<file path="src/rtl/operand_gen_multi.sv">
// rtl/operand_gen_multi.sv - multi-slot operand resolution against a register status table
// Resolves each source to a value or ROB tag and registers the group into a valid/ready stage.
module operand_gen_multi #(
    parameter int ISSUE_WIDTH = 2,
    parameter int TAG_WIDTH   = 4,
    parameter int DATA_WIDTH  = 32
) (
    input  logic                                clk,
    input  logic                                rst,
    input  logic                                in_valid,
    output logic                                in_ready,
    input  logic [ISSUE_WIDTH-1:0]              slot_valid,
    input  logic [ISSUE_WIDTH-1:0]              src_en_1,
    input  logic [ISSUE_WIDTH-1:0]              src_en_2,
    input  logic [5*ISSUE_WIDTH-1:0]            src_addr_1,
    input  logic [5*ISSUE_WIDTH-1:0]            src_addr_2,
    input  logic [ISSUE_WIDTH-1:0]              dst_en,
    input  logic [5*ISSUE_WIDTH-1:0]            dst_addr,
    input  logic [TAG_WIDTH*ISSUE_WIDTH-1:0]    dst_tag,
    output logic [2*ISSUE_WIDTH-1:0]            reg_read_en,
    output logic [10*ISSUE_WIDTH-1:0]           reg_read_addr,
    input  logic [2*DATA_WIDTH*ISSUE_WIDTH-1:0] reg_read_data,
    input  logic                                commit_en,
    input  logic [4:0]                          commit_addr,
    input  logic [TAG_WIDTH-1:0]                commit_tag,
    input  logic [DATA_WIDTH-1:0]               commit_data,
    input  logic                                flush,
    output logic                                out_valid,
    input  logic                                out_ready,
    output logic [ISSUE_WIDTH-1:0]              out_slot_valid,
    output logic [2*ISSUE_WIDTH-1:0]            operand_is_ref,
    output logic [2*DATA_WIDTH*ISSUE_WIDTH-1:0] operand_data
);

    logic [31:0]                        pend_q;
    logic [32*TAG_WIDTH-1:0]            tag_q;
    logic                               accept;
    logic                               take;
    logic [2*ISSUE_WIDTH-1:0]           is_ref_d;
    logic [2*DATA_WIDTH*ISSUE_WIDTH-1:0] data_d;

    assign in_ready = !out_valid || out_ready;
    assign accept   = in_valid && in_ready;
    assign take     = accept && !flush;

    for (genvar k = 0; k < ISSUE_WIDTH; k++) begin : g_slot
        for (genvar s = 0; s < 2; s++) begin : g_src
            localparam int P = 2 * k + s;
            logic                  en;
            logic [4:0]            r;
            logic                  fwd_hit;
            logic [TAG_WIDTH-1:0]  fwd_tag;
            logic                  pend;
            logic [TAG_WIDTH-1:0]  tbl_tag;
            logic                  is_ref;
            logic [DATA_WIDTH-1:0] data;

            assign en      = (s == 0) ? src_en_1[k] : src_en_2[k];
            assign r       = (s == 0) ? src_addr_1[k*5 +: 5] : src_addr_2[k*5 +: 5];
            assign pend    = pend_q[r];
            assign tbl_tag = tag_q[r*TAG_WIDTH +: TAG_WIDTH];

            assign reg_read_en[P]          = in_valid & en;
            assign reg_read_addr[P*5 +: 5] = in_valid ? r : 5'd0;

            // Ascending scan: the last match is the highest older slot, i.e. the youngest writer.
            always_comb begin
                fwd_hit = 1'b0;
                fwd_tag = '0;
                for (int j = 0; j < k; j++) begin
                    if (slot_valid[j] && dst_en[j] && dst_addr[j*5 +: 5] == r) begin
                        fwd_hit = 1'b1;
                        fwd_tag = dst_tag[j*TAG_WIDTH +: TAG_WIDTH];
                    end
                end
            end

            always_comb begin
                is_ref = 1'b0;
                data   = '0;
                if (en && r != 5'd0) begin
                    if (fwd_hit) begin
                        is_ref = 1'b1;
                        data   = DATA_WIDTH'(fwd_tag);
                    end else if (pend && commit_en && commit_tag == tbl_tag) begin
                        data = commit_data;
                    end else if (pend) begin
                        is_ref = 1'b1;
                        data   = DATA_WIDTH'(tbl_tag);
                    end else begin
                        data = reg_read_data[P*DATA_WIDTH +: DATA_WIDTH];
                    end
                end
            end

            assign is_ref_d[P]                       = is_ref;
            assign data_d[P*DATA_WIDTH +: DATA_WIDTH] = data;
        end
    end

    // Dispatch writes follow the commit clear so a same-cycle rename of the register wins.
    always_ff @(posedge clk or negedge rst) begin
        if (!rst) begin
            pend_q <= '0;
            tag_q  <= '0;
        end else if (flush) begin
            pend_q <= '0;
        end else begin
            if (commit_en && pend_q[commit_addr] &&
                tag_q[commit_addr*TAG_WIDTH +: TAG_WIDTH] == commit_tag) begin
                pend_q[commit_addr] <= 1'b0;
            end
            if (accept) begin
                for (int k = 0; k < ISSUE_WIDTH; k++) begin
                    if (slot_valid[k] && dst_en[k] && dst_addr[k*5 +: 5] != 5'd0) begin
                        pend_q[dst_addr[k*5 +: 5]] <= 1'b1;
                        tag_q[dst_addr[k*5 +: 5]*TAG_WIDTH +: TAG_WIDTH] <=
                            dst_tag[k*TAG_WIDTH +: TAG_WIDTH];
                    end
                end
            end
        end
    end

    always_ff @(posedge clk or negedge rst) begin
        if (!rst) begin
            out_valid      <= 1'b0;
            out_slot_valid <= '0;
            operand_is_ref <= '0;
            operand_data   <= '0;
        end else begin
            if (take) begin
                out_valid <= 1'b1;
            end else if (out_ready || flush) begin
                out_valid <= 1'b0;
            end
            if (take) begin
                out_slot_valid <= slot_valid;
                operand_is_ref <= is_ref_d;
                operand_data   <= data_d;
            end
        end
    end

endmodule

</file>
<file path="config.mk">
export PLATFORM = ihp-sg13g2
export DESIGN_NAME = operand_gen_multi
export DESIGN_NICKNAME = d
export VERILOG_FILES = /design/src/rtl/operand_gen_multi.sv
export SDC_FILE = /design/constraint.sdc
export NUM_CORES = 1
export LEC_CHECK = 0
export ABC_AREA = 1
export BUFFER_PORTS_ARGS = -buffer_cell sg13g2_buf_2
export CELL_PAD_IN_SITES_DETAIL_PLACEMENT = 1
export CELL_PAD_IN_SITES_GLOBAL_PLACEMENT = 1
export CORE_MARGIN = 25
export CORE_UTILIZATION = 45
export CTS_CLUSTER_DIAMETER = 100
export DETAILED_ROUTE_END_ITERATION = 8
export GPL_ROUTABILITY_DRIVEN = 0
export PLACE_DENSITY = 0.87
export SLEW_MARGIN = 40
export SYNTH_ARGS = -nofsm -noshare
export SYNTH_HDL_FRONTEND = slang
export SYNTH_SLANG_ARGS = --single-unit
export TNS_END_PERCENT = 10
</file>
<file path="constraint.sdc">
create_clock -name clk -period 1.9 [get_ports clk]
set_clock_uncertainty 0.1 [all_clocks]
set_input_delay 0 -clock clk [delete_from_list [all_inputs] [get_ports clk]]
set_output_delay 0 -clock clk [all_outputs]
set_load 0.02 [all_outputs]
</file>
Yosys cells after proc, flatten, opt, wreduce, memory -nomap -nowiden. Index checks and enable logic that the tools add are counted. Widths: inputs -> output; s select.

Register bits: 295. Output and inout bits: 160. Logic and storage cells: 148.

Add/subtract/negate cells: 2. Order comparisons: 10. Eq/ne operators: 7. Shift-type cells: 9. Muxes and demuxes: 68. Bitwise operators: 9. Reductions and logical operators: 37.

Operators with widths (number): $mux 32 (22); $shiftx 128x8->4 (5); $mux 128 (4); $bwmux 128 (2); $shift 4x34->128 const A (2); $shiftx 4x34->128 (2); $neg 7->34 (2); $or 32x32->32 (2); $lt 5x6->1 const B (7); $and 32x32->32 (1); $not 32->32 (1); $reduce_bool 5->1 (6); $mux 1 (26); $bmux 1 s5 (5); $logic_and 1x1->1 (25); $eq 4x4->1 (5); $mux 5 (4); $demux 1 s5 (3); $ge 5x1->1 const B (3); $eq 5x5->1 (2); $mux 4 (2); $and 1x1->1 (4); $logic_not 1->1 (2); $logic_or 1x1->1 (2); 3 further kinds (3).

Longest topological paths before layout. Gate-level depths: netlist (run 1).

Word-level depth: 16. Depth in mapped cells: 21. Mapped depth without buffers: 17.

Worst setup path after synthesis (run 1). Ideal clock, no wire load.

Path type: register to register. Start point: register pend_q[18]. End point: register operand_data[108]. Arrival: 1.319 ns. Setup slack: 0.351 ns. Stages on the path, launching flop included: 20. Buffers on the path: 4. Cell sequence: dfrbpq_1 buf_1 nor2_1 nor2_1 nand2_1 nand2_1 nand2_1 nand2_1 nor2_1 nand2_1 nand2_2 nor2_2 nor2b_2 buf_8 nand3_1 buf_4 buf_16 o21ai_1 nand2_1 o21ai_1.

Word-level cells in the longest chain between the ends: 7. Elaborated cells on any way between the ends: 8. Classes of those cells: mux: 6; reduce/logical: 2.

Ends and longest elaborated chain: from (decl) (RTL line 35) `logic [31:0] pend_q;`; from (signal assigned) (RTL line 104) `pend_q <= '0;`; from (signal assigned) (RTL line 107) `pend_q <= '0;`; from (signal, indexed assignment) (RTL line 111) `pend_q[commit_addr] <= 1'b0;`; $bmux 1 s5 * (RTL line 60) `assign pend = pend_q[r];`; $mux 1 (implied by the code) * (RTL line 60); $logic_and 1x1->1 (2 in a row) (RTL line 85) `end else if (pend && commit_en && commit_tag == tbl_tag) begin`; $mux 32 * (RTL line 85); $mux 32 * (RTL line 82) `if (fwd_hit) begin`; $mux 32 * (RTL line 81) `if (en && r != 5'd0) begin`; to (signal assigned) (RTL line 140) `operand_data <= data_d;`; to (decl) (RTL line 32) `output logic [2*DATA_WIDTH*ISSUE_WIDTH-1:0] operand_data`.

Mark *: on every way between the ends. The rest lies on a longest branch, timed or not. The select of a mux whose other input is x is not followed. A chain may end at the register's enable or synchronous reset.

Worst setup path in the final report (run 1).
Start point: register tag_q[95]. End point: register operand_data[117].

Word-level cells in the longest chain between the ends: 6.

Ends and longest elaborated chain: from (decl) (RTL line 36) `logic [32*TAG_WIDTH-1:0] tag_q;`; from (signal, indexed assignment) (RTL line 117) `tag_q[dst_addr[k*5 +: 5]*TAG_WIDTH +: TAG_WIDTH] <=`; $shiftx 128x8->4 (RTL line 61) `assign tbl_tag = tag_q[r*TAG_WIDTH +: TAG_WIDTH];`; $eq 4x4->1 (RTL line 85); $logic_and 1x1->1 (RTL line 85); $mux 32 (RTL line 85); $mux 32 (RTL line 82); $mux 32 (RTL line 81).

Every way passes these cells.

==> impl_metrics.json, run 1 <==
{
  "status": "finished with violations",
  "violations": "negative setup slack",
  "first_global_vias": 36100,
  "r2r_cells": 16,
  "metal3_usage": 0.305,
  "dp_slack_ns": -0.329,
  "overflow": 0,
  "hold_path.class": "primary input to flop",
  "peakVddDrop_mv": 14.9,
  "grt_usage": 0.222,
  "final-setup-viol-count": 172,
  "rsz0062_at_grt": "true",
  "crit_chain": "inv_2 -> a21oi_1 -> o21ai_1 -> a21oi_2 -> nor2_2 -> nand2_2 -> buf_1 -> nand3_1 -> nand2_2 -> nand3_1 -> buf_8 -> buf_2 -> buf_8 -> o21ai_1 -> nand2_1 -> o21ai_1",
  "reg2reg_to": "operand_data[117]",
  "critical_path_arrival_ns": 2.45,
  "ff2ff_setup_slack_ns": -0.51,
  "post_drt_wl_per_cell_microns": 52.7,
  "cpMostUsedCell": "o21ai_1",
  "worst_hold_path.endpoint": "operand_data[2]",
  "slew_viol_final": 0,
  "path_delay_family": "compound AO/OA/AOI/OAI gates",
  "synth_area_sq_um": 46300,
  "clkLatencyLatePin_ns": 0.30,
  "path_max_fanout": 4,
  "syn-mean-instance-area_sq_um": 11.6,
  "fin_crit_ns": 2.41,
  "cpPeakStageDelay_ns": 0.28,
  "synth.most_common_cell": "nand2_1",
  "synth_commonest_cells": "nand2_1, o21ai_1, nand3_1",
  "crit_path_start_kind": "flop",
  "path_buf_inv": 5,
  "drtAntennaViolNets": 0,
  "fanout_violations": 0,
  "placedCellCount": 4726,
  "cts_tree": "done",
  "maxCapViolCount": 0,
  "drt-vias-per-instance": 8.21,
  "tapCellCount": 0,
  "yosys_warnings": 1,
  "hold_viol": 0,
  "dr_wl_metal4_microns": 62200,
  "final_nets": 5244,
  "power.density_nw_per_um2": 356,
  "rows": 84,
  "ys_seq_area_frac": 0.308,
  "top_usage_layer": "Metal2",
  "setup_ws_ns": -0.511,
  "final_area_sq_um": 60200,
  "path_clk_slew_ns": 0.03,
  "leakagePower_nw": 2370,
  "seq_power_share": 0.447,
  "drtIter0Drc": 6466,
  "p_int_mw": 14.9,
  "cts.sinks": 291,
  "p_sw_mw": 6.53,
  "use_metal2": 0.496,
  "drive_gt1_frac": 0.239,
  "fin_crit_sh": 1.27,
  "numPortBuffers": 380,
  "cp-end-kind": "flop",
  "crit_required_ns": 1.94,
  "clock.fmax_ghz": 0.415,
  "drtPass1Iterations": 5,
  "post-route-util": 0.592,
  "metal3_length_microns": 95600,
  "p_comb_frac": 0.247,
  "final_cells": 5031,
  "dieArea_sq_um": 138000,
  "area_growth_pct": 29.9,
  "synth.distinct_cells": 34,
  "worst_pin_slew_ns": 0.706,
  "dr_total_vias": 41300,
  "path_class": "flop to flop",
  "antenna_found_initial": 3,
  "grt_max_degree": 9,
  "dpl-instance-area_sq_um": 52800,
  "cp_slowest_cell": "dfrbpq_1",
  "rr_startpoint": "tag_q[95]",
  "pwr-share-clk": 0.306,
  "finalWirelength_microns": 265000,
  "worst_hold_path.num_cells": 5,
  "synth_fp_nets": 4218,
  "synth.ff_latch_count": 291,
  "grt_pass1_wl_microns": 334000,
  "grt.metal4_usage": 0.101,
  "core_area_sq_um": 102000,
  "maxSlewHeadroom": 0.719,
  "synth_top_area_frac": 0.308,
  "clock_path_buffers": 3,
  "syn_inst": 3997,
  "yosys.area.top_type": "dfrbpq_1",
  "die_width_microns": 371,
  "drc": 0,
  "synth_area_leaders": "dfrbpq_1, nand2_1, o21ai_1, nand3_1, a21oi_1",
  "cts-root-buf": "buf_16",
  "fillCellCount": 7627,
  "swShare": 0.304,
  "hpwlAfterDp_microns": 165000,
  "metal2_length_microns": 97800,
  "hold-worst-slack_ns": 0.0609,
  "io_pins": 381,
  "numCtsBuffers": 49,
  "start_util": 0.456,
  "ys.flop_type": "dfrbpq_1",
  "die-height_microns": 371,
  "cts_htree_levels": 3,
  "hold_start": "commit_data[2]"
}
## logic make-up (layout without fill, tap and decap cells)
family | after synthesis | in the layout | share of synthesized area
compound gates | 986 | 986 | 0.203
xor+xnor | 14 | 14 | 0.00439
buf+inv | 733 | 1764 | 0.145
flops | 291 | 291 | 0.308
mux | 2 | 2 | 0.000784
other cells | 0 | 3 | 0
simple gates | 1971 | 1971 | 0.339
## sequential cells by signal, indices dropped and copies added, names as in the netlist
name / cells
pend_q: 32
out_valid: 1
operand_is_ref: 4
tag_q: 124
out_slot_valid: 2
operand_data: 128
## how the worst max path moves through the flow
stage | depth (start not counted) | to | slack, ns | start
6_report | 16 | operand_data[117] | -0.51 | tag_q[95]
5_1_grt | 18 | operand_data[117] | -0.42 | tag_q[107]
4_1_cts | 16 | operand_data[92] | -0.04 | tag_q[107]
3_5_place_dp | 19 | operand_data[34] | -0.33 | src_addr_2[0]
3_3_place_gp | 18 | operand_data[97] | -0.16 | tag_q[10]
2_1_floorplan | 19 | operand_data[108] | 0.35 | pend_q[18]
## cells in the final DEF (no fill, tap or decap), types with 19 or more instances in the layout
cell           count
buf_8            116
inv_4             36
inv_1            212
nor2_2            36
inv_2             86
buf_1            511
o21ai_1          446
buf_16            61
nor2b_1           23
nand2b_1          19
nor3_1            60
nand3_1          371
a21oi_2           38
buf_4             66
dfrbpq_2          94
dfrbpq_1         197
a22oi_1          191
nand4_1           33
buf_2            515
and2_1            80
a21oi_1          302
nor2_1           248
dlygate4sd3_1    160
nand2_1          931
nand2_2          135
## routing by layer
layer | share of wire | up-vias
Metal5 | 0.036 | -
Metal4 | 0.23 | 886
Metal3 | 0.36 | 5917
Metal2 | 0.37 | 19100
Metal1 | - | 15500
## per-stage QoR
stage | TNS (ns) | total power, mW
6_report | -45.19 | 21.4
5_1_grt | -41.48 | 21.6
4_1_cts | -0.318 | 20.1
3_5_place_dp | -23.96 | 13.4
3_3_place_gp | -5.78 | 13.2
2_1_floorplan | 0 | 11.4
## worst register-to-register path: cells and delay by family (launching register included)
family | cells | stage delay [ns]
and+or+nand+nor | 6 | 0.66
buffers and inverters | 5 | 0.52
AOI/OAI and AO/OA | 5 | 0.68
DFF | 1 | 0.28
## final cells by class
| type | count | area [sq um] | share of cell area |
|---|---|---|---|
| clock inverters | 3 | 20.0 | 0.000332 |
| flip-flops and latches | 291 | 14400 | 0.240 |
| clock buffers | 53 | 2400 | 0.0400 |
| inverters | 332 | 2180 | 0.0363 |
| multi-input cells | 2973 | 26100 | 0.433 |
| repair buffers | 1376 | 15100 | 0.250 |
| diodes | 3 | 16.3 | 0.000271 |
## timing repair
action,CTS,global route
hold buffers,158,2
pin swaps,47,90
setup buffers,49,47
endpoints found under the setup margin,140,181
resized for setup,244,226
cloned,0,0
hold endpoints to repair,132,5
## power by group through the flow
stage,sequential (mW),combinational (mW),clock (mW)
2_1_floorplan,9.41,2.02,0
6_report,9.59,5.30,6.56
3_3_place_gp,9.42,3.82,0
3_5_place_dp,9.44,3.96,0
5_1_grt,9.58,5.39,6.61
4_1_cts,9.45,4.44,6.17
(Power assumes the default switching activity.)
==> inputs of run 2 (changes only) <==
--- a/config.mk
+++ b/config.mk
@@ -7,3 +7,2 @@
 export LEC_CHECK = 0
-export ABC_AREA = 1
 export BUFFER_PORTS_ARGS = -buffer_cell sg13g2_buf_2
@@ -12,3 +11,3 @@
 export CORE_MARGIN = 25
-export CORE_UTILIZATION = 45
+export CORE_UTILIZATION = 47
 export CTS_CLUSTER_DIAMETER = 100
==> constraint.sdc (replaced) <==
create_clock -name clk -period 1.9 [get_ports clk]
set_clock_uncertainty 0.1 [all_clocks]
set_input_delay 0.095 -clock clk [delete_from_list [all_inputs] [get_ports clk]]
set_output_delay 0.095 -clock clk [all_outputs]
set_load 0.02 [all_outputs]
==> impl_metrics.json, run 2 <==
{
  "status": "finished with violations",
  "violations": "negative setup slack",
  "ff2ff_setup_slack_ns": -0.85,
  "top_regs": "operand_data (128), tag_q (124), pend_q (32)",
  "fin_setup_tns_ns": -70.77,
  "dr_total_vias": 34200,
  "drtPass1Iterations": 5,
  "swShare": 0.284,
  "synth_top_area_frac": 0.337,
  "overflow": 0,
  "synth_commonest_cells": "dfrbpq_1, buf_1, o21ai_1",
  "cp_slowest_cell": "nor4_1",
  "final_cells": 3457,
  "path_class": "flop to flop",
  "slew_viol_final": 0,
  "cp-end-kind": "flop",
  "p_int_mw": 14.7,
  "p_sw_mw": 5.85,
  "layout.cells.most_common": "buf_2",
  "area_growth_pct": 24.4,
  "tapCellCount": 0,
  "crit_path_start_kind": "flop",
  "ys.flop_type": "dfrbpq_1",
  "drtIter0Drc": 6638,
  "numPortBuffers": 380,
  "grt_usage": 0.233,
  "antenna_found_initial": 1,
  "dieArea_sq_um": 123000,
  "clkLatencyLatePin_ns": 0.29,
  "grt_pass1_wl_microns": 306000,
  "post-route-util": 0.589,
  "drive_gt1_frac": 0.228,
  "finalWirelength_microns": 247000,
  "total_power_mw": 20.6,
  "drc": 0,
  "start_util": 0.474,
  "die-height_microns": 350,
  "r2r_cells": 12,
  "rows": 79,
  "synth.most_common_cell": "dfrbpq_1",
  "synth_fp_nets": 2925,
  "fillCellCount": 5839,
  "critical_path_arrival_ns": 2.73,
  "fin_crit_ns": 2.75,
  "drtAntennaViolNets": 0,
  "cpPeakStageDelay_ns": 0.28,
  "fanout_violations": 0,
  "largest_reg_flops": 128,
  "clock_path_buffers": 3,
  "path_max_fanout": 7,
  "worst_pin_slew_ns": 0.631,
  "power.density_nw_per_um2": 390,
  "cts.sinks": 291,
  "rsz0062_at_grt": "true",
  "die_width_microns": 350,
  "reg2reg_to": "operand_data[102]",
  "cts_htree_levels": 3,
  "syn_inst": 2704,
  "rr_startpoint": "tag_q[74]",
  "cts-root-buf": "buf_16",
  "peakVddDrop_mv": 14.4,
  "seq_power_share": 0.472,
  "use_metal2": 0.520,
  "synth.distinct_cells": 38,
  "first_global_vias": 29400,
  "final-setup-viol-count": 167,
  "diodes": 0,
  "io_pins": 381,
  "yosys_warnings": 1,
  "final_area_sq_um": 52700,
  "leakagePower_nw": 2300,
  "worst_hold_path.endpoint": "operand_data[34]",
  "grt_max_degree": 9,
  "fin_crit_sh": 1.45,
  "setup_ws_ns": -0.847,
  "yosys.area.top_type": "dfrbpq_1",
  "clock.fmax_ghz": 0.364,
  "dpl-instance-area_sq_um": 47100,
  "post_drt_wl_per_cell_microns": 71.5,
  "path_buf_inv": 4,
  "top_usage_layer": "Metal2",
  "top_register": "operand_data",
  "ys_seq_area_frac": 0.337,
  "p_comb_frac": 0.212,
  "maxSlewHeadroom": 0.749,
  "grt.metal4_usage": 0.133,
  "hold_viol": 0,
  "syn-mean-instance-area_sq_um": 15.7,
  "pwr-share-clk": 0.316,
  "path_clk_slew_ns": 0.03,
  "mostFrequentLayoutCells": "buf_2, buf_1, o21ai_1",
  "metal3_usage": 0.309,
  "core_area_sq_um": 89400,
  "crit_chain": "buf_1 -> mux2_1 -> nor2_1 -> nor4_1 -> nor4_2 -> xnor2_1 -> nor4_2 -> nand3_1 -> buf_8 -> buf_4 -> buf_8 -> o21ai_1",
  "synth_area_leaders": "dfrbpq_1, mux4_1, a22oi_1, o21ai_1, mux2_1",
  "worst_hold_path.num_cells": 4,
  "path_delay_family": "simple AND/OR/NAND/NOR gates",
  "hpwlAfterDp_microns": 146000,
  "numCtsBuffers": 48,
  "hold_start": "reg_read_data[34]",
  "drt-vias-per-instance": 9.88,
  "cts_tree": "done",
  "crit_cells": 12,
  "crit_required_ns": 1.88,
  "final_nets": 3672,
  "maxCapViolCount": 0,
  "placedCellCount": 3216,
  "hold_path.class": "primary input to flop",
  "synth_area_sq_um": 42400,
  "synth.ff_latch_count": 291
}
[run 2: timing repair]
item | in CTS | in global routing
endpoints found under the setup margin | 162 | 168
gates resized for setup | 63 | 88
setup buffers | 19 | 23
hold endpoints to repair | 122 | 5
pin swaps | 21 | 45
hold buffers | 143 | 3
[run 2: cell families after synthesis]
group                  synth area share
buffers and inverters             0.127
AO/OA/AOI/OAI                     0.162
XOR/XNOR                        0.00720
flip-flops                        0.337
multiplexers                      0.191
AND/OR/NAND/NOR                   0.176
[run 2: layout make-up]
class	instances	area (sq um)	area share
clock inverter	4	30.8	0.000585
multi-input combinational	1819	22800	0.433
clock buffer	52	2320	0.0439
sequential	291	14400	0.273
timing repair buffer	1155	12400	0.235
inverter	136	748	0.0142
[run 2: per-stage QoR]
stage / setup slack, ns / hold WS, ns
detailed placement: -0.415 / 0.182
global placement: -0.321 / 0.182
finish: -0.847 / 0.0489
floorplan: 0.116 / 0.0920
global route: -0.772 / 0.00132
CTS: -0.353 / -0.119
[run 2: how the worst max path moves through the flow]
| stage | from | to | slack [ns] |
|---|---|---|---|
| floorplan | pend_q[7] | operand_data[12] | 0.12 |
| global placement | src_addr_2[5] | operand_data[122] | -0.32 |
| detailed placement | src_addr_2[7] | operand_data[112] | -0.42 |
| CTS | tag_q[29] | operand_data[112] | -0.35 |
| global route | tag_q[28] | operand_data[102] | -0.77 |
| finish | tag_q[74] | operand_data[102] | -0.85 |
[run 2: worst min-delay path, cell delays in order]
cell,delay (ns)
buf_2,0.07
mux2_1,0.11
nand3b_1,0.06
nand3_1,0.06
[run 2: power groups by stage]
stage	logic, mW	registers (mW)	clock network (mW)
3_3_place_gp	3.17	9.50	0
2_1_floorplan	1.93	9.38	0
3_5_place_dp	3.36	9.55	0
6_report	4.36	9.71	6.50
4_1_cts	3.75	9.52	6.02
5_1_grt	4.35	9.67	6.50
[run 2: layer usage]
| metal | up-vias | routed length, microns |
|---|---|---|
| Metal1 | 11400 | - |
| Metal2 | 16100 | 88300 |
| Metal3 | 5567 | 85200 |
| Metal4 | 1128 | 65300 |
| Metal5 | - | 8360 |
